Note: the PDK is modified. The flow below ran on IHP SG13G2 with a modified .lib file, in which the cells' delays, pin capacitances and power were randomly rescaled. The results are therefore not those of the original IHP SG13G2. The other PDK files (.lef, .gds, wire RC) are unchanged.

File: src/rtl/oam_dma.sv
// oam_dma: CPU-triggered bus initiator that copies one source page into the OAM window.
// Each byte is a read/capture/write triple; strobes are only driven while the arbiter grants the bus.
module oam_dma #(
  parameter logic [15:0] DMA_REG_ADDR = 16'hFF46,
  parameter logic [15:0] DEST_BASE    = 16'hFE00,
  parameter int          XFER_LEN     = 160
) (
  input  logic        clk,
  input  logic        reset,
  input  logic [15:0] cpu_addr,
  input  logic [7:0]  cpu_wdata,
  input  logic        cpu_wr,
  input  logic        cpu_rd,
  output logic [7:0]  cpu_rdata,
  output logic        bus_req,
  input  logic        bus_gnt,
  output logic [15:0] m_addr,
  output logic        m_rd,
  output logic        m_wr,
  output logic [7:0]  m_wdata,
  input  logic [7:0]  m_rdata,
  output logic        busy,
  output logic        done
);

  typedef enum logic [2:0] {
    IDLE  = 3'd0,
    REQ   = 3'd1,
    READ  = 3'd2,
    CAPT  = 3'd3,
    WRITE = 3'd4,
    DONE  = 3'd5
  } state_t;

  localparam logic [7:0] LAST_INDEX = 8'(XFER_LEN - 1);

  state_t      state_r;
  logic [7:0]  index_r;
  logic [7:0]  page_r;
  logic [7:0]  src_page_r;
  logic [7:0]  latch_r;
  logic [15:0] addr_hold_r;
  logic [7:0]  wdata_hold_r;
  logic        bus_req_r;
  logic        busy_r;
  logic        done_r;
  logic [7:0]  cpu_rdata_r;

  logic        trigger_s;
  logic [7:0]  eff_page_s;
  logic        rd_issue_s;
  logic        wr_issue_s;
  logic [15:0] m_addr_s;
  logic [7:0]  m_wdata_s;

  // Trigger decode, source-page clamp and grant-qualified strobes
  always_comb begin
    trigger_s = cpu_wr && (cpu_addr == DMA_REG_ADDR);
    // Pages E0..FF alias the echo region and are folded down by 0x20
    if (cpu_wdata >= 8'hE0) begin
      eff_page_s = cpu_wdata - 8'h20;
    end else begin
      eff_page_s = cpu_wdata;
    end
    rd_issue_s = (state_r == READ) && bus_gnt;
    wr_issue_s = (state_r == WRITE) && bus_gnt;
  end

  // Bus address/data mux; holds the last driven values while no strobe is active
  always_comb begin
    m_addr_s  = addr_hold_r;
    m_wdata_s = wdata_hold_r;
    if (rd_issue_s) begin
      m_addr_s = {src_page_r, 8'h00} + {8'h00, index_r};
    end else if (wr_issue_s) begin
      m_addr_s  = DEST_BASE + {8'h00, index_r};
      m_wdata_s = latch_r;
    end else begin
      m_addr_s  = addr_hold_r;
      m_wdata_s = wdata_hold_r;
    end
  end

  // Hold registers for the bus address and write data
  always_ff @(posedge clk or posedge reset) begin
    if (reset) begin
      addr_hold_r  <= 16'h0000;
      wdata_hold_r <= 8'h00;
    end else begin
      addr_hold_r  <= m_addr_s;
      wdata_hold_r <= m_wdata_s;
    end
  end

  // Transfer FSM with registered bus_req/busy/done
  always_ff @(posedge clk or posedge reset) begin
    if (reset) begin
      state_r    <= IDLE;
      index_r    <= 8'h00;
      page_r     <= 8'h00;
      src_page_r <= 8'h00;
      latch_r    <= 8'h00;
      bus_req_r  <= 1'b0;
      busy_r     <= 1'b0;
      done_r     <= 1'b0;
    end else begin
      done_r <= 1'b0;
      if (trigger_s) begin
        page_r     <= cpu_wdata;
        src_page_r <= eff_page_s;
      end
      // A retrigger while busy restarts from byte 0 without releasing the bus
      if (trigger_s && busy_r) begin
        index_r <= 8'h00;
        state_r <= READ;
      end else begin
        case (state_r)
          IDLE: begin
            if (trigger_s) begin
              index_r   <= 8'h00;
              bus_req_r <= 1'b1;
              busy_r    <= 1'b1;
              state_r   <= REQ;
            end
          end
          REQ: begin
            if (bus_gnt) state_r <= READ;
          end
          READ: begin
            if (bus_gnt) state_r <= CAPT;
          end
          CAPT: begin
            latch_r <= m_rdata;
            state_r <= WRITE;
          end
          WRITE: begin
            if (bus_gnt) begin
              if (index_r == LAST_INDEX) begin
                bus_req_r <= 1'b0;
                busy_r    <= 1'b0;
                done_r    <= 1'b1;
                state_r   <= DONE;
              end else begin
                index_r <= index_r + 8'd1;
                state_r <= READ;
              end
            end
          end
          DONE: begin
            index_r <= 8'h00;
            if (trigger_s) begin
              bus_req_r <= 1'b1;
              busy_r    <= 1'b1;
              state_r   <= REQ;
            end else begin
              state_r <= IDLE;
            end
          end
          default: begin
            bus_req_r <= 1'b0;
            busy_r    <= 1'b0;
            state_r   <= IDLE;
          end
        endcase
      end
    end
  end

  // Register readback, zero for any non-matching read
  always_ff @(posedge clk or posedge reset) begin
    if (reset) begin
      cpu_rdata_r <= 8'h00;
    end else if (cpu_rd && (cpu_addr == DMA_REG_ADDR)) begin
      cpu_rdata_r <= page_r;
    end else begin
      cpu_rdata_r <= 8'h00;
    end
  end

  assign cpu_rdata = cpu_rdata_r;
  assign bus_req   = bus_req_r;
  assign busy      = busy_r;
  assign done      = done_r;
  assign m_rd      = rd_issue_s;
  assign m_wr      = wr_issue_s;
  assign m_addr    = m_addr_s;
  assign m_wdata   = m_wdata_s;

endmodule

File: config.mk
export PLATFORM = ihp-sg13g2
export DESIGN_NAME = oam_dma
export DESIGN_NICKNAME = d
export VERILOG_FILES = /design/src/rtl/oam_dma.sv
export SDC_FILE = /design/constraint.sdc
export NUM_CORES = 1
export LEC_CHECK = 0
export ABC_CLOCK_PERIOD_IN_PS = 2200
export BUFFER_PORTS_ARGS = -buffer_cell sg13g2_buf_2
export CAP_MARGIN = 20
export CORE_MARGIN = 22
export CORE_UTILIZATION = 35
export DETAILED_ROUTE_END_ITERATION = 6
export LIB_FILES = /design/modified/sg13g2_stdcell_typ_1p20V_25C.lib
export PLACE_DENSITY = 0.59
export SYNTH_ARGS = -nofsm -noshare
export SYNTH_HDL_FRONTEND = slang
export SYNTH_SLANG_ARGS = --single-unit
export TNS_END_PERCENT = 20
File: constraint.sdc
create_clock -name clk -period 2.2 [get_ports clk]
set_input_delay 0.22 -clock clk [delete_from_list [all_inputs] [get_ports clk]]
set_output_delay 0.22 -clock clk [all_outputs]
set_load 0.01 [all_outputs]
File: ihp-sg13g2_excerpts/config.mk
# From ihp-sg13g2/config.mk (excerpt)
# The design's config.mk overrides what is set with ?=.
export DONT_USE_CELLS += \
sg13g2_lgcp_1 \
sg13g2_sighold \
sg13g2_slgcp_1 \
sg13g2_dfrbp_2
export MIN_ROUTING_LAYER    ?= Metal2
export MAX_ROUTING_LAYER    ?= Metal5
File: ihp-sg13g2_excerpts/tech.lef
# From ihp-sg13g2/lef/sg13g2_tech.lef (excerpt)
LAYER Metal1
  TYPE ROUTING ;
  DIRECTION HORIZONTAL ;
  PITCH 0.42 ;
  WIDTH 0.16 ;
END Metal1
LAYER Metal2
  TYPE ROUTING ;
  DIRECTION VERTICAL ;
  PITCH 0.48 ;
  WIDTH 0.20 ;
END Metal2
LAYER Metal3
  TYPE ROUTING ;
  DIRECTION HORIZONTAL ;
  PITCH 0.42 ;
  WIDTH 0.20 ;
END Metal3
LAYER Metal4
  TYPE ROUTING ;
  DIRECTION VERTICAL ;
  PITCH 0.48 ;
  WIDTH 0.20 ;
END Metal4
LAYER Metal5
  TYPE ROUTING ;
  DIRECTION HORIZONTAL ;
  PITCH 0.42 ;
  WIDTH 0.20 ;
END Metal5
# From ihp-sg13g2/lef/sg13g2_stdcell.lef (excerpt)
SITE CoreSite
  CLASS CORE ;
  SIZE 0.48 BY 3.78 ;
END CoreSite
File: ihp-sg13g2_excerpts/setRC.tcl
# From ihp-sg13g2/setRC.tcl (excerpt)
# kohm/um and pF/um, for estimates until the routed wires are extracted.
set_layer_rc -layer Metal2 -resistance 2.53519E-03 -capacitance 1.69121E-04
set_layer_rc -layer Metal3 -resistance 1.54329E-03 -capacitance 1.82832E-04
set_layer_rc -layer Metal4 -resistance 6.31424E-04 -capacitance 1.66454E-04
set_layer_rc -layer Metal5 -resistance 6.84051E-04 -capacitance 8.57431E-05
set_wire_rc -signal -resistance 2.07259E-03 -capacitance 1.73072E-04
set_wire_rc -clock -resistance 2.48603E-03 -capacitance 1.44812E-04
File: ihp-sg13g2_excerpts/modified/cells.lib
/* Modified .lib (not the original IHP SG13G2 values) */
/* Excerpt of the modified library that the flow read. It holds, for a selection of cell families,
   the type with the most total area after synthesis of run 1. Some cells of the worst setup path
   after synthesis of run 1 are included. Some of that path's arcs have their delay table, with only
   the index points near the path's slews and loads. Where several tables fit an arc's edges, the
   slowest sets its delay; tables that set no delay on this path are left out. The other tables are
   samples, cut to their first index points. Everything else is left out. */
/* /design/modified/sg13g2_stdcell_typ_1p20V_25C.lib (modified) */
library (sg13g2_stdcell_typ_1p20V_25C) {
  delay_model : table_lookup;
  capacitive_load_unit (1,pf);
  leakage_power_unit : "1pW";
  time_unit : "1ns";
  voltage_unit : "1V";
  input_threshold_pct_fall : 50;
  input_threshold_pct_rise : 50;
  nom_voltage : 1.2;
  output_threshold_pct_fall : 50;
  output_threshold_pct_rise : 50;
  slew_lower_threshold_pct_fall : 20;
  slew_lower_threshold_pct_rise : 20;
  slew_upper_threshold_pct_fall : 80;
  slew_upper_threshold_pct_rise : 80;
  power_lut_template (POWER_7x7ds1) {
    variable_1 : input_transition_time;
    variable_2 : total_output_net_capacitance;
  }
  lu_table_template (TIMING_DELAY_7x7ds1) {
    variable_1 : input_net_transition;
    variable_2 : total_output_net_capacitance;
  }
  power_lut_template (passive_POWER_7x1ds1) {
    variable_1 : input_transition_time;
  }
  cell (sg13g2_a21o_1) {
    area : 12.7008;
    cell_leakage_power : 80.731;
    pin (X) {
      direction : "output";
      function : "((A1*A2)+B1)";
      timing () {
        related_pin : "B1";
        timing_sense : positive_unate;
        timing_type : combinational;
        when : "(A1 * !A2)";
        cell_rise (TIMING_DELAY_7x7ds1) {
          index_1 ("0.174, 0.3294, 0.6408");
          index_2 ("0.001, 0.0234, 0.039");
          values ( \
            "0.16771, 0.276492, 0.343801", \
            "0.213672, 0.329825, 0.397039", \
            "0.276556, 0.407952, 0.475752" \
          );
        }
      }
    }
    pin (A1) {
      direction : "input";
      capacitance : 0.00266323;
      rise_capacitance : 0.00265578;
      fall_capacitance : 0.00267069;
    }
    pin (A2) {
      direction : "input";
      capacitance : 0.00275119;
      rise_capacitance : 0.00279436;
      fall_capacitance : 0.00270801;
    }
    pin (B1) {
      direction : "input";
      capacitance : 0.002579;
      rise_capacitance : 0.00264204;
      fall_capacitance : 0.00251596;
    }
  }
  cell (sg13g2_and2_1) {
    area : 9.072;
    cell_leakage_power : 103.208;
    pin (X) {
      direction : "output";
      function : "(A*B)";
      timing () {
        related_pin : "A";
        timing_sense : positive_unate;
        timing_type : combinational;
        cell_rise (TIMING_DELAY_7x7ds1) {
          index_1 ("0.0186, 0.0966");
          index_2 ("0.001, 0.0234");
          values ( \
            "0.0974573, 0.198571", \
            "0.144776, 0.24732" \
          );
        }
      }
    }
    pin (A) {
      direction : "input";
      capacitance : 0.0022883;
      rise_capacitance : 0.00228993;
      fall_capacitance : 0.00228667;
    }
    pin (B) {
      direction : "input";
      capacitance : 0.00228251;
      rise_capacitance : 0.00233055;
      fall_capacitance : 0.00223447;
    }
  }
  cell (sg13g2_buf_1) {
    area : 7.2576;
    cell_leakage_power : 77.2219;
    pin (X) {
      direction : "output";
      function : "A";
    }
    pin (A) {
      direction : "input";
      capacitance : 0.00212759;
      rise_capacitance : 0.00215517;
      fall_capacitance : 0.00210001;
    }
  }
  cell (sg13g2_buf_4) {
    area : 14.5152;
    pin (X) {
      direction : "output";
      function : "A";
      timing () {
        related_pin : "A";
        timing_sense : positive_unate;
        timing_type : combinational;
        cell_fall (TIMING_DELAY_7x7ds1) {
          index_1 ("0.0186, 0.0966, 0.174");
          index_2 ("0.001, 0.0936");
          values ( \
            "0.108029, 0.219098", \
            "0.172732, 0.285545", \
            "0.215428, 0.33185" \
          );
        }
      }
    }
    pin (A) {
      direction : "input";
      capacitance : 0.00348002;
      rise_capacitance : 0.00362765;
      fall_capacitance : 0.0033324;
    }
  }
  cell (sg13g2_buf_8) {
    area : 23.5872;
    pin (X) {
      direction : "output";
      function : "A";
      timing () {
        related_pin : "A";
        timing_sense : positive_unate;
        timing_type : combinational;
        cell_rise (TIMING_DELAY_7x7ds1) {
          index_1 ("0.0966, 0.174, 0.3294");
          index_2 ("0.001, 0.1872");
          values ( \
            "0.162064, 0.290112", \
            "0.204617, 0.336063", \
            "0.26615, 0.405317" \
          );
        }
      }
    }
    pin (A) {
      direction : "input";
      capacitance : 0.00805183;
      rise_capacitance : 0.00818632;
      fall_capacitance : 0.00791736;
    }
  }
  cell (sg13g2_dfrbpq_1) {
    area : 48.9888;
    cell_leakage_power : 357.361;
    pin (Q) {
      direction : "output";
      function : "IQ";
      timing () {
        related_pin : "CLK";
        timing_sense : non_unate;
        timing_type : rising_edge;
        cell_rise (TIMING_DELAY_7x7ds1) {
          index_1 ("0.0186, 0.0966, 0.174");
          index_2 ("0.001, 0.0234");
          values ( \
            "0.264167, 0.37443", \
            "0.327662, 0.438896", \
            "0.371043, 0.482073" \
          );
        }
      }
    }
    pin (CLK) {
      direction : "input";
      capacitance : 0.00318513;
      rise_capacitance : 0.00341475;
      fall_capacitance : 0.00291724;
      internal_power () {
        rise_power (passive_POWER_7x1ds1) {
          index_1 ("0.0186, 0.0966, 0.174");
          values ( \
            "0.0160179, 0.0154577, 0.015496" \
          );
        }
      }
    }
    pin (D) {
      direction : "input";
      capacitance : 0.00163256;
      rise_capacitance : 0.00162096;
      fall_capacitance : 0.00164418;
    }
    pin (RESET_B) {
      direction : "input";
      capacitance : 0.00584966;
      rise_capacitance : 0.00586108;
      fall_capacitance : 0.00584014;
    }
    ff (IQ,IQN) {
      clear : "RESET_B'";
      clocked_on : "CLK";
      next_state : "D";
    }
  }
  cell (sg13g2_inv_1) {
    area : 5.4432;
    cell_leakage_power : 56.0728;
    pin (Y) {
      direction : "output";
      function : "!(A)";
      timing () {
        related_pin : "A";
        timing_sense : negative_unate;
        timing_type : combinational;
        cell_rise (TIMING_DELAY_7x7ds1) {
          index_1 ("0.0186, 0.0966");
          index_2 ("0.001, 0.0234");
          values ( \
            "0.0232381, 0.0959335", \
            "0.0450117, 0.143938" \
          );
        }
      }
    }
    pin (A) {
      direction : "input";
      capacitance : 0.0026954;
      rise_capacitance : 0.00274405;
      fall_capacitance : 0.00264677;
    }
  }
  cell (sg13g2_mux2_1) {
    area : 18.144;
    cell_leakage_power : 167.511;
    pin (X) {
      direction : "output";
      function : "(!S*A0)+(S*A1)";
      timing () {
        related_pin : "A0";
        timing_sense : positive_unate;
        timing_type : combinational;
        cell_rise (TIMING_DELAY_7x7ds1) {
          index_1 ("0.0186, 0.0966, 0.174");
          index_2 ("0.001, 0.0234, 0.039");
          values ( \
            "0.101091, 0.191455, 0.248255", \
            "0.146533, 0.237323, 0.294246", \
            "0.177456, 0.269389, 0.326495" \
          );
        }
      }
      internal_power () {
        related_pin : "S";
        rise_power (POWER_7x7ds1) {
          index_1 ("0.0186, 0.0966, 0.174");
          index_2 ("0.001, 0.0234");
          values ( \
            "0.0138875, 0.0144698", \
            "0.0137477, 0.0143005", \
            "0.0137, 0.0141444" \
          );
        }
      }
    }
    pin (A0) {
      direction : "input";
      capacitance : 0.00230786;
      rise_capacitance : 0.0023431;
      fall_capacitance : 0.00227261;
    }
    pin (A1) {
      direction : "input";
      capacitance : 0.00239423;
      rise_capacitance : 0.00242933;
      fall_capacitance : 0.00235913;
    }
    pin (S) {
      direction : "input";
      capacitance : 0.00419176;
      rise_capacitance : 0.00423017;
      fall_capacitance : 0.00415334;
    }
  }
  cell (sg13g2_nand2_1) {
    area : 7.2576;
    cell_leakage_power : 70.6837;
    pin (Y) {
      direction : "output";
      function : "!(A*B)";
    }
    pin (A) {
      direction : "input";
      capacitance : 0.00366513;
      rise_capacitance : 0.0037181;
      fall_capacitance : 0.00361216;
    }
    pin (B) {
      direction : "input";
      capacitance : 0.00378221;
      rise_capacitance : 0.00393196;
      fall_capacitance : 0.00363245;
    }
  }
  cell (sg13g2_nand4_1) {
    area : 10.8864;
    pin (Y) {
      direction : "output";
      function : "!(A*B*C*D)";
      timing () {
        related_pin : "D";
        timing_sense : negative_unate;
        timing_type : combinational;
        cell_fall (TIMING_DELAY_7x7ds1) {
          index_1 ("0.0186, 0.0966, 0.174");
          index_2 ("0.001, 0.0234");
          values ( \
            "0.15181, 0.477429", \
            "0.199093, 0.530673", \
            "0.231495, 0.573588" \
          );
        }
      }
    }
    pin (A) {
      direction : "input";
      capacitance : 0.00364621;
      rise_capacitance : 0.00368614;
      fall_capacitance : 0.00360627;
    }
    pin (B) {
      direction : "input";
      capacitance : 0.00382313;
      rise_capacitance : 0.00394586;
      fall_capacitance : 0.00370039;
    }
    pin (C) {
      direction : "input";
      capacitance : 0.00384692;
      rise_capacitance : 0.00398579;
      fall_capacitance : 0.00370804;
    }
    pin (D) {
      direction : "input";
      capacitance : 0.00380916;
      rise_capacitance : 0.00396401;
      fall_capacitance : 0.00365432;
    }
  }
  cell (sg13g2_nor4_2) {
    area : 21.7728;
    cell_leakage_power : 185.568;
    pin (Y) {
      direction : "output";
      function : "!(A+B+C+D)";
      timing () {
        related_pin : "B";
        timing_sense : negative_unate;
        timing_type : combinational;
        cell_rise (TIMING_DELAY_7x7ds1) {
          index_1 ("0.0186, 0.0966, 0.174");
          index_2 ("0.001, 0.0468");
          values ( \
            "0.209612, 0.750982", \
            "0.259591, 0.803579", \
            "0.292119, 0.84541" \
          );
        }
      }
    }
    pin (A) {
      direction : "input";
      capacitance : 0.00495264;
      rise_capacitance : 0.00489542;
      fall_capacitance : 0.00500984;
    }
    pin (B) {
      direction : "input";
      capacitance : 0.00491676;
      rise_capacitance : 0.00490184;
      fall_capacitance : 0.00493167;
    }
    pin (C) {
      direction : "input";
      capacitance : 0.00487797;
      rise_capacitance : 0.00490213;
      fall_capacitance : 0.00485381;
    }
    pin (D) {
      direction : "input";
      capacitance : 0.00475921;
      rise_capacitance : 0.00491806;
      fall_capacitance : 0.00460036;
    }
  }
  cell (sg13g2_o21ai_1) {
    area : 9.072;
    cell_leakage_power : 93.7136;
    pin (Y) {
      direction : "output";
      function : "!((A1+A2)*B1)";
      timing () {
        related_pin : "A1";
        timing_sense : negative_unate;
        timing_type : combinational;
        cell_rise (TIMING_DELAY_7x7ds1) {
          index_1 ("0.0186, 0.0966");
          index_2 ("0.001, 0.0234");
          values ( \
            "0.0842203, 0.28177", \
            "0.120139, 0.3226" \
          );
        }
      }
      internal_power () {
        related_pin : "B1";
        rise_power (POWER_7x7ds1) {
          index_1 ("0.0186, 0.0966");
          index_2 ("0.001, 0.0234, 0.039");
          values ( \
            "0.00158805, 0.00206962, 0.00206247", \
            "0.00144423, 0.0018483, 0.00188484" \
          );
        }
      }
    }
    pin (A1) {
      direction : "input";
      capacitance : 0.00293325;
      rise_capacitance : 0.00301384;
      fall_capacitance : 0.00285266;
    }
    pin (A2) {
      direction : "input";
      capacitance : 0.00290632;
      rise_capacitance : 0.00306896;
      fall_capacitance : 0.00274368;
    }
    pin (B1) {
      direction : "input";
      capacitance : 0.00279238;
      rise_capacitance : 0.00287067;
      fall_capacitance : 0.00271409;
    }
  }
  cell (sg13g2_or2_1) {
    area : 9.072;
    cell_leakage_power : 68.937;
    pin (X) {
      direction : "output";
      function : "(A+B)";
      timing () {
        related_pin : "A";
        timing_sense : positive_unate;
        timing_type : combinational;
        cell_rise (TIMING_DELAY_7x7ds1) {
          index_1 ("0.0186, 0.0966");
          index_2 ("0.001, 0.0234");
          values ( \
            "0.0913141, 0.198192", \
            "0.151519, 0.259245" \
          );
        }
      }
    }
    pin (A) {
      direction : "input";
      capacitance : 0.00232062;
      rise_capacitance : 0.00231174;
      fall_capacitance : 0.0023295;
    }
    pin (B) {
      direction : "input";
      capacitance : 0.00215929;
      rise_capacitance : 0.00220802;
      fall_capacitance : 0.00211055;
    }
  }
}
# results with the modified .lib
== Cells and area after synthesis of run 1, for the excerpt's cell types ==
{| class="wikitable"
|+ Cells by type
! library cell !! number !! area of all instances (sq um)
|-
| dfrbpq_1 || 62 || 3,037.3
|-
| mux2_1 || 25 || 453.6
|-
| o21ai_1 || 35 || 317.5
|-
| nand2_1 || 21 || 152.4
|-
| a21o_1 || 10 || 127.0
|-
| and2_1 || 14 || 127.0
|-
| inv_1 || 15 || 81.6
|-
| buf_1 || 11 || 79.8
|-
| nor4_2 || 3 || 65.3
|-
| or2_1 || 5 || 45.4
|-
| buf_8 || 1 || 23.6
|-
| buf_4 || 1 || 14.5
|-
| nand4_1 || 1 || 10.9
|-
| other types (17) || 57 || 580.4
|-
| total || 261 || 5,116.4
|}

== Slew, load and delay along the worst setup path after synthesis of run 1 ==
OpenSTA, ideal clock, no wires.

* Path kind: input to register
* Arrival at the input port: 0.2200 ns

{| class="wikitable"
|+ Arc by arc
! library cell !! timing arc !! edges !! slew at the input (ns) !! fanout !! load (pF) !! cell delay (ns) !! arrival at the output (ns)
|-
| nand4_1 || D to Y || rise to fall || 0.0000 || 2 || 0.0077 || 0.2377 || 0.4577
|-
| nand3b_1 || A_N to Y || fall to fall || 0.2198 || 4 || 0.0118 || 0.3700 || 0.8277
|-
| nor3_2 || C to Y || fall to rise || 0.2396 || 1 || 0.0082 || 0.2576 || 1.0852
|-
| buf_8 || A to X || rise to rise || 0.2329 || 10 || 0.0348 || 0.2523 || 1.3376
|-
| a22oi_1 || A1 to Y || rise to fall || 0.0695 || 3 || 0.0087 || 0.1551 || 1.4927
|-
| buf_4 || A to X || fall to fall || 0.1556 || 10 || 0.0326 || 0.2448 || 1.7374
|-
| nor4_2 || B to Y || fall to rise || 0.0760 || 1 || 0.0026 || 0.2659 || 2.0033
|-
| a21o_1 || B1 to X || rise to rise || 0.1978 || 1 || 0.0016 || 0.1778 || 2.1811
|}

* Data arrival time: 2.1811 ns
* Data required time: 1.9910 ns
* Setup slack: -0.1901 ns

# results with the modified .lib
==> results of run 1 <==
-- where the power goes --
group / internal [W] / switching, W
logic: 0.000657 / 0.000435
registers: 0.00268 / 0.0000641
clock network: 0.000835 / 0.000317
-- flip-flops by register name, indices dropped and copies added, names as in the netlist, 2 cells and up --
register	cells
wdata_hold_r	8
src_page_r	2
addr_hold_r	16
cpu_rdata	8
page_r	7
latch_r	8
index_r	8
state_r	3
-- final timing paths --
path / endpoint / from / slack (ns) / cells after the start
max in group asynchronous: index_r[6]$_DFFE_PP0P_ / reset / 1.37 / 3
max: m_addr[3] / state_r[1]$_DFFE_PP0P_ / -0.36 / 7
min reg2reg: cpu_rdata[3]$_DFF_PP0_ / page_r[3]$_DFFE_PP0P_ / 0.47 / 1
max reg2reg: index_r[2]$_DFFE_PP0P_ / index_r[1]$_DFFE_PP0P_ / -0.05 / 8
min in group clk: cpu_rdata[7]$_DFF_PP0_ / cpu_rd / 0.35 / 5
min: latch_r[2]$_DFFE_PP0P_ / reset / 0.12 / 2
-- cells in the mapped netlist --
| cell type | instances |
|---|---|
| a21oi_1 | 11 |
| or3_1 | 1 |
| nand4_1 | 1 |
| buf_8 | 1 |
| nand2b_2 | 1 |
| nor4_2 | 3 |
| and3_1 | 1 |
| nor3_1 | 5 |
| nor2_1 | 5 |
| nand2b_1 | 4 |
| mux2_1 | 25 |
| buf_1 | 11 |
| buf_2 | 1 |
| nand3b_1 | 4 |
| nor3_2 | 1 |
| a22oi_1 | 5 |
| a21o_1 | 10 |
| nor2b_1 | 3 |
| or4_1 | 2 |
| dfrbpq_1 | 62 |
| nor4_1 | 2 |
| and4_1 | 2 |
| and2_1 | 14 |
| o21ai_1 | 35 |
| nor2_2 | 2 |
| nand2_1 | 21 |
| buf_4 | 1 |
| nand3_1 | 7 |
| or2_1 | 5 |
| inv_1 | 15 |
-- critical path, delay by kind of cell (launching register included) --
kind                   cells  cell delay (ns)
buffers and inverters      3             0.57
flip-flops                 1             0.36
multiplexers               1             0.25
AND/OR/NAND/NOR            3             0.55
-- metal layers --
layer	routed length (um)	up-vias	track usage, %	share of wire, %
Metal5	0	-	0	0
Metal3	4366	18	8.193	42
Metal2	6035	1007	14.19	58
Metal1	-	1277	-	-
Metal4	81	0	0	0.77
-- metrics by stage --
step | instance area (sq um) | std cells | power (W) | utilization (%) | worst slack, ns
2_1_floorplan | 5126 | 261 | 0.003361 | - | -0.1685
4_1_cts | 6929 | 420 | 0.004994 | 49.08 | -0.3789
5_1_grt | 7020 | 422 | 0.005165 | 49.72 | -0.5030
3_3_place_gp | 6149 | 380 | 0.003761 | 43.55 | -0.2547
6_report | 7020 | 422 | 0.004988 | 49.72 | -0.3574
3_5_place_dp | 6149 | 380 | 0.003776 | 43.55 | -0.3375
-- cell type report --
cell class                      count  area (sq um)  area share (%)
Clock buffer                       19         420.9           5.996
Timing Repair Buffer              156          1573           22.41
Sequential cell                    62          3043           43.34
Multi-Input combinational cell    170          1900           27.06
Inverter                           15         83.46           1.189
-- cells by family (layout without fill, tap and decap cells) --
| family | count (synthesis) | after routing | share of synthesized area, % |
|---|---|---|---|
| muxes | 25 | 25 | 8.866 |
| buffers and inverters | 29 | 190 | 4.078 |
| AOI/OAI and AO/OA | 61 | 61 | 11.70 |
| DFF | 62 | 62 | 59.36 |
| and+or+nand+nor | 84 | 84 | 15.99 |
-- repair_timing --
action                                 4_1_cts  5_1_grt
resized for setup                           16        9
pin swaps                                    8        2
endpoints found under the hold margin       17        0
hold buffers                                16        0
setup endpoints to repair                   36       39
setup buffers                                5        2
==> summary.md, run 1 <==
| Metric | Value |
|---|---|
| Max-fanout violation count | `1` |
| Largest stage delay on the critical path | `0.36 ns` |
| Critical path required time | `just under 2 ns` |
| Global-route wire length before repair | `15860 um` |
| WS Path Type | `register to output pin` |
| Biggest area consumer among synthesized cells | `dfrbpq_1` |
| Synth Warn # | `1` |
| Vias in the first global route | `2417` |
| Synthesized area | `5117 sq um` |
| Fin. max-slew vios | `0` |
| Clk slew on worst S/H paths | `0.07 ns` |
| Failing checks | `fanout limit, setup timing` |
| Area growth, synth to finish | `37.20%` |
| Die height | `164.9 um` |
| Crit-path slowest cell | `dfrbpq_2` |
| Most used cell, CP | `buf_8` |
| Global route total overflow | `0` |
| Final setup margin | `-0.3574 ns` |
| P_leak | `334.1 nW` |
| Initial DRT Pass Iterations | `4` |
| Number of core rows | `31` |
| Critical path peak fanout | `8` |
| DP HPWL | `8156 um` |
| Min Tclk post-route | `2.557 ns` |
| Tapcells | `0` |
| Commonest non-fill, non-tap cell in the layout | `buf_2` |
| Hold Crit Class | `primary input to async pin` |
| Initial core utilization | `36.24%` |
| Fin nets | `459` |
| PortBufs | `73` |
| Worst Hold Margin | `between 0.1 and 0.15 ns` |
| Clock root buffer | `buf_4` |
| Setup TNS | `-7.521 ns` |
| Clk Latency, worst-skew pair | `0.61 ns` |
| 1st-iter DRT viols | `90` |
| Final ANT Viol Nets | `0` |
| Total core area | `approximately 14000 sq um` |
| Slew Limit Headroom | `around 80%` |
| Clock sinks | `62` |
| Syn_nets | `a little under 300` |
| Critical Path AT | `2.34 ns` |
| Crit end category | `output pin` |
| Largest net degree at the start of global routing | `17` |
| Fmax | `0.3910 GHz` |
| MaxCap Viol Count | `0` |
| Power Density | `between 700 and 800 nW/um^2` |
| RSZ-0062 raised after global routing | `true` |
| Final hold vios | `0` |
| Syn Area/Cell | `between 15 and 20 sq um` |
| Initial antenna violation count | `0` |
| Netlist cell types | `30` |
| Status | `finished, violations left` |
| CTS tree | `done` |
| Commonest non-fill, non-tap cells in the layout | `buf_2, dfrbpq_1, buf_1` |
| Seq/Total Area, Yosys | `59.36%` |
| Period utilisation layout | `116.2%` |
| CTS max path bufs | `2` |
| IO Count | `74` |
| GP Congestion | `0.5457` |
| Vias/cell | `5.455` |
| Via count | `2302` |
| Cts bufs inserted | `17` |
| Startpoint types | `register` |
| Fraction of layout cells with a size suffix above 1 | `30.09%` |
| Top cells by area, synth | `dfrbpq_1, mux2_1, o21ai_1` |
| DRC viols | `0` |
| Total routed wirelength | `10480 um` |
| H-tree lvl count | `4` |
| Mapped Cells | `about 260` |
| Max IR drop VDD | `0.006720 V` |
| Antenna Cells | `0` |
| Clk_skew | `0.004434 ns` |
| Routed WL per cell | `24.84 um` |
| Flops & latches, synth | `62` |
| DIE WIDTH | `164.9 um` |
| Post-synth top area share | `roughly 59%` |
| GRT Total Usage | `5.416%` |
| Setup-failing EPs final | `31` |
| Worst Max-Slew Pin Slew | `0.4937 ns` |
| Die area | `27200 sq um` |
| Crit-path cells | `nor2b_2, nand3b_1, buf_1, nand2_2, buf_8, mux2_1, buf_8` |
| Filler cells | `between 800 and 900` |
No activity file was read; power rests on OpenSTA's default activity.
==> run 2: changes to the inputs <==
--- a/config.mk
+++ b/config.mk
@@ -5,14 +5,14 @@
 export SDC_FILE = /design/constraint.sdc
 export NUM_CORES = 1
 export LEC_CHECK = 0
-export ABC_CLOCK_PERIOD_IN_PS = 2200
+export ABC_CLOCK_PERIOD_IN_PS = 3300
 export BUFFER_PORTS_ARGS = -buffer_cell sg13g2_buf_2
 export CAP_MARGIN = 20
 export CORE_MARGIN = 22
 export CORE_UTILIZATION = 35
 export DETAILED_ROUTE_END_ITERATION = 6
 export LIB_FILES = /design/modified/sg13g2_stdcell_typ_1p20V_25C.lib
-export PLACE_DENSITY = 0.59
+export PLACE_DENSITY = 0.57
 export SYNTH_ARGS = -nofsm -noshare
 export SYNTH_HDL_FRONTEND = slang
 export SYNTH_SLANG_ARGS = --single-unit
==> constraint.sdc (replaced) <==
create_clock -name clk -period 3.3 [get_ports clk]
set_input_delay 0.33 -clock clk [delete_from_list [all_inputs] [get_ports clk]]
set_output_delay 0.33 -clock clk [all_outputs]
set_load 0.01 [all_outputs]
# results with the modified .lib
==> run 2 against run 1 <==
The run ends with fanout limit unresolved. Sequential power fell by 33%. Combinational power shrank 42%. Sequential share of layout area increased by 3.0 points. Global-route usage is 0.13 points lower. Sequential cell count is the same. Clock power down 33%. Highest routed layer unchanged. First-iteration DRC count is 16% lower. Critical path depth decreased by 1.
==> summary.md, run 2 (synthesis gave the netlist of run 1 again) <==
| Metric | Value |
|---|---|
| Status | `finished, violations left (unchanged)` |
| Failing checks | `fanout limit (was fanout limit, setup timing)` |
| Routed WL per cell | `26.75 um (was 24.84 um)` |
| Total core area | `14120 sq um (unchanged)` |
| DRC viols | `0 (unchanged)` |
| Tapcells | `0 (unchanged)` |
| Commonest non-fill, non-tap cell in the layout | `buf_2 (unchanged)` |
| Hold Crit Class | `primary input to register (was primary input to async pin)` |
| Worst Max-Slew Pin Slew | `0.6162 ns (was 0.4937 ns)` |
| Die area | `27200 sq um (unchanged)` |
| Area growth, synth to finish | `28.05% (was 37.20%)` |
| Initial core utilization | `36.24% (unchanged)` |
| Worst path bufs/invs | `3 (unchanged)` |
| Clk slew on worst S/H paths | `0.07 ns (about the same)` |
| Cts bufs inserted | `17 (unchanged)` |
| Most used cell, CP | `buf_2 (was buf_8)` |
| Worst path top cell family by delay | `buffers and inverters (unchanged)` |
| Min Tclk post-route | `3.101 ns` |
| RSZ-0062 raised after global routing | `true (unchanged)` |
| DRT Metal2 WL | `5849 um (was 6035 um)` |
| MaxCap Viol Count | `0 (unchanged)` |
| Power Density | `493.6 nW/um^2 (was 710.6 nW/um^2)` |
| Slew Limit Headroom | `75.43% (was 80.31%)` |
| Final hold vios | `0 (unchanged)` |
| DIE WIDTH | `164.9 um (unchanged)` |
| Fin. max-slew vios | `0 (unchanged)` |
| Number of core rows | `31 (unchanged)` |
| Largest stage delay on the critical path | `0.43 ns (was 0.36 ns)` |
| Total routed wirelength | `10300 um (was 10480 um)` |
| Metal3 routed WL | `4389 um (was 4366 um)` |
| H-tree lvl count | `4 (unchanged)` |
| Max-fanout violation count | `1 (unchanged)` |
| GRT Total Usage | `5.286% (was 5.416%)` |
| Critical Path AT | `2.77 ns (was 2.34 ns)` |
| Critical path required time | `2.97 ns (was 1.98 ns)` |
| CTS tree | `done (unchanged)` |
| Clk Latency, worst-skew pair | `0.62 ns (was 0.61 ns)` |
| Commonest non-fill, non-tap cells in the layout | `buf_2, dfrbpq_1, o21ai_1 (was buf_2, dfrbpq_1, buf_1)` |
| Placed Cells | `351 (was 380)` |
| Crit end category | `output pin (unchanged)` |
| IO Count | `74 (unchanged)` |
| Metal4 WL post-DR | `60 um (was 81 um)` |
| Vias/cell | `5.665 (was 5.455)` |
| Max FFs per register | `16 (unchanged)` |
| Setup-failing EPs final | `0 (was 31)` |
| Clock sinks | `62 (unchanged)` |
| Final ANT Viol Nets | `0 (unchanged)` |
| PortBufs | `73 (unchanged)` |
| Crit-path cells | `nor2b_2, nand3b_1, buf_2, buf_1, o21ai_1, buf_2 (was nor2b_2, nand3b_1, buf_1, nand2_2, buf_8, mux2_1, buf_8)` |
| Startpoint types | `register (unchanged)` |
| Vias in the first global route | `2338 (was 2417)` |
| Setup TNS | `0 ns (was -7.521 ns)` |
| GP Congestion | `0.4820 (was 0.5457)` |
| Via count | `2181 (was 2302)` |
| Fin nets | `422 (was 459)` |
| Crit-path slowest cell | `dfrbpq_1 (was dfrbpq_2)` |
| Antenna Cells | `0 (unchanged)` |
| Clock root buffer | `buf_4 (unchanged)` |
| Fraction of layout cells with a size suffix above 1 | `27.27% (was 30.09%)` |
| Period utilisation layout | `between 90% and 100%` |
| Critical path peak fanout | `8 (unchanged)` |
| Fmax | `around 0.32 GHz` |
| Global-route wire length before repair | `15420 um (was 15860 um)` |
| Top reg by flops | `addr_hold_r (unchanged)` |
| 1st-iter DRT viols | `76 (was 90)` |
| DP HPWL | `8037 um (was 8156 um)` |
| CTS max path bufs | `2 (unchanged)` |
| Max IR drop VDD | `0.007406 V (was 0.006720 V)` |
| WS Path Type | `register to output pin (unchanged)` |
| Global route total overflow | `0 (unchanged)` |
| Initial antenna violation count | `0 (unchanged)` |
| Clk_skew | `0.006140 ns (was 0.004434 ns)` |
| Die height | `164.9 um (unchanged)` |
| Layout Cells excl Fill | `385 (was 422)` |
| Initial DRT Pass Iterations | `4 (unchanged)` |
| Largest net degree at the start of global routing | `17 (unchanged)` |
| P_leak | `344.9 nW (was 334.1 nW)` |
run 2: changes by cell type in the layout (fill, tap and decap cells not counted), moves of 2 or more:
cell           delta
dlygate4sd3_1     -2
dfrbpq_1          +3
buf_1            -19
dfrbpq_2          -3
buf_8             -9
buf_2             -7
run 2: final timing paths:
path                       depth (start not counted)                        end  slack [ns]                    from
max                                                6                 m_addr[10]        0.20  state_r[1]$_DFFE_PP0P_
min                                                3  src_page_r[6]$_DFFE_PP0P_        0.02            cpu_wdata[6]
max reg2reg                                        7     index_r[5]$_DFFE_PP0P_        0.68  index_r[0]$_DFFE_PP0P_
min reg2reg                                        1     cpu_rdata[5]$_DFF_PP0_        0.46   page_r[5]$_DFFE_PP0P_
max in group asynchronous                          4      page_r[4]$_DFFE_PP0P_        2.02                   reset
min in group asynchronous                          2     latch_r[1]$_DFFE_PP0P_        0.21                   reset
run 2: where the power goes:
group          internal (W)  switching (W)
sequential          0.00178      0.0000520
clock              0.000557       0.000214
combinational      0.000356       0.000273
run 2: worst register-to-register path, delay by kind of cell (launching register included):
family / cells / stage delay, ns
AOI/OAI and AO/OA: 3 / 0.69
buffers and inverters: 1 / 0.37
DFF: 1 / 0.46
and+or+nand+nor: 3 / 0.93
run 2: final cells by class:
type                       count  area (sq um)
clock buffer                  19         420.9
fill                         849          7566
inverter                      15         81.65
multi-input combinational    170          1885
sequential                    62          3037
timing repair buffer         119          1127
run 2: stage by stage:
| stage | power [W] | instance area (sq um) | hold slack [ns] | utilization, % | worst slack, ns |
|---|---|---|---|---|---|
| floorplan | 0.002236 | 5117 | 0.4290 | - | 0.7999 |
| global placement | 0.002468 | 5877 | 0.4383 | 41.63 | 0.4163 |
| detailed placement | 0.002475 | 5877 | 0.4427 | 41.63 | 0.3012 |
| CTS | 0.003241 | 6486 | 0.009225 | 45.95 | 0.01560 |
| global route | 0.003342 | 6552 | 0.006333 | 46.41 | -0.03076 |
| finish | 0.003234 | 6552 | 0.02152 | 46.41 | 0.1991 |
run 2: timing repair:
item / in CTS / in global routing
setup buffers: 0 / 1
gates cloned: 0 / 0
resized for setup: 3 / 3
endpoints found under the hold margin: 11 / 3
endpoints found under the setup margin: 15 / 14
pin swaps: 0 / 1
hold buffers: 11 / 3
run 2: metal layers:
layer | vias up | share of wire, % | global-route usage, %
Metal1 | 1204 | - | -
Metal2 | 963 | 57 | 13.42
Metal3 | 14 | 43 | 8.324
Metal4 | 0 | 0.58 | 0
Metal5 | - | 0 | 0
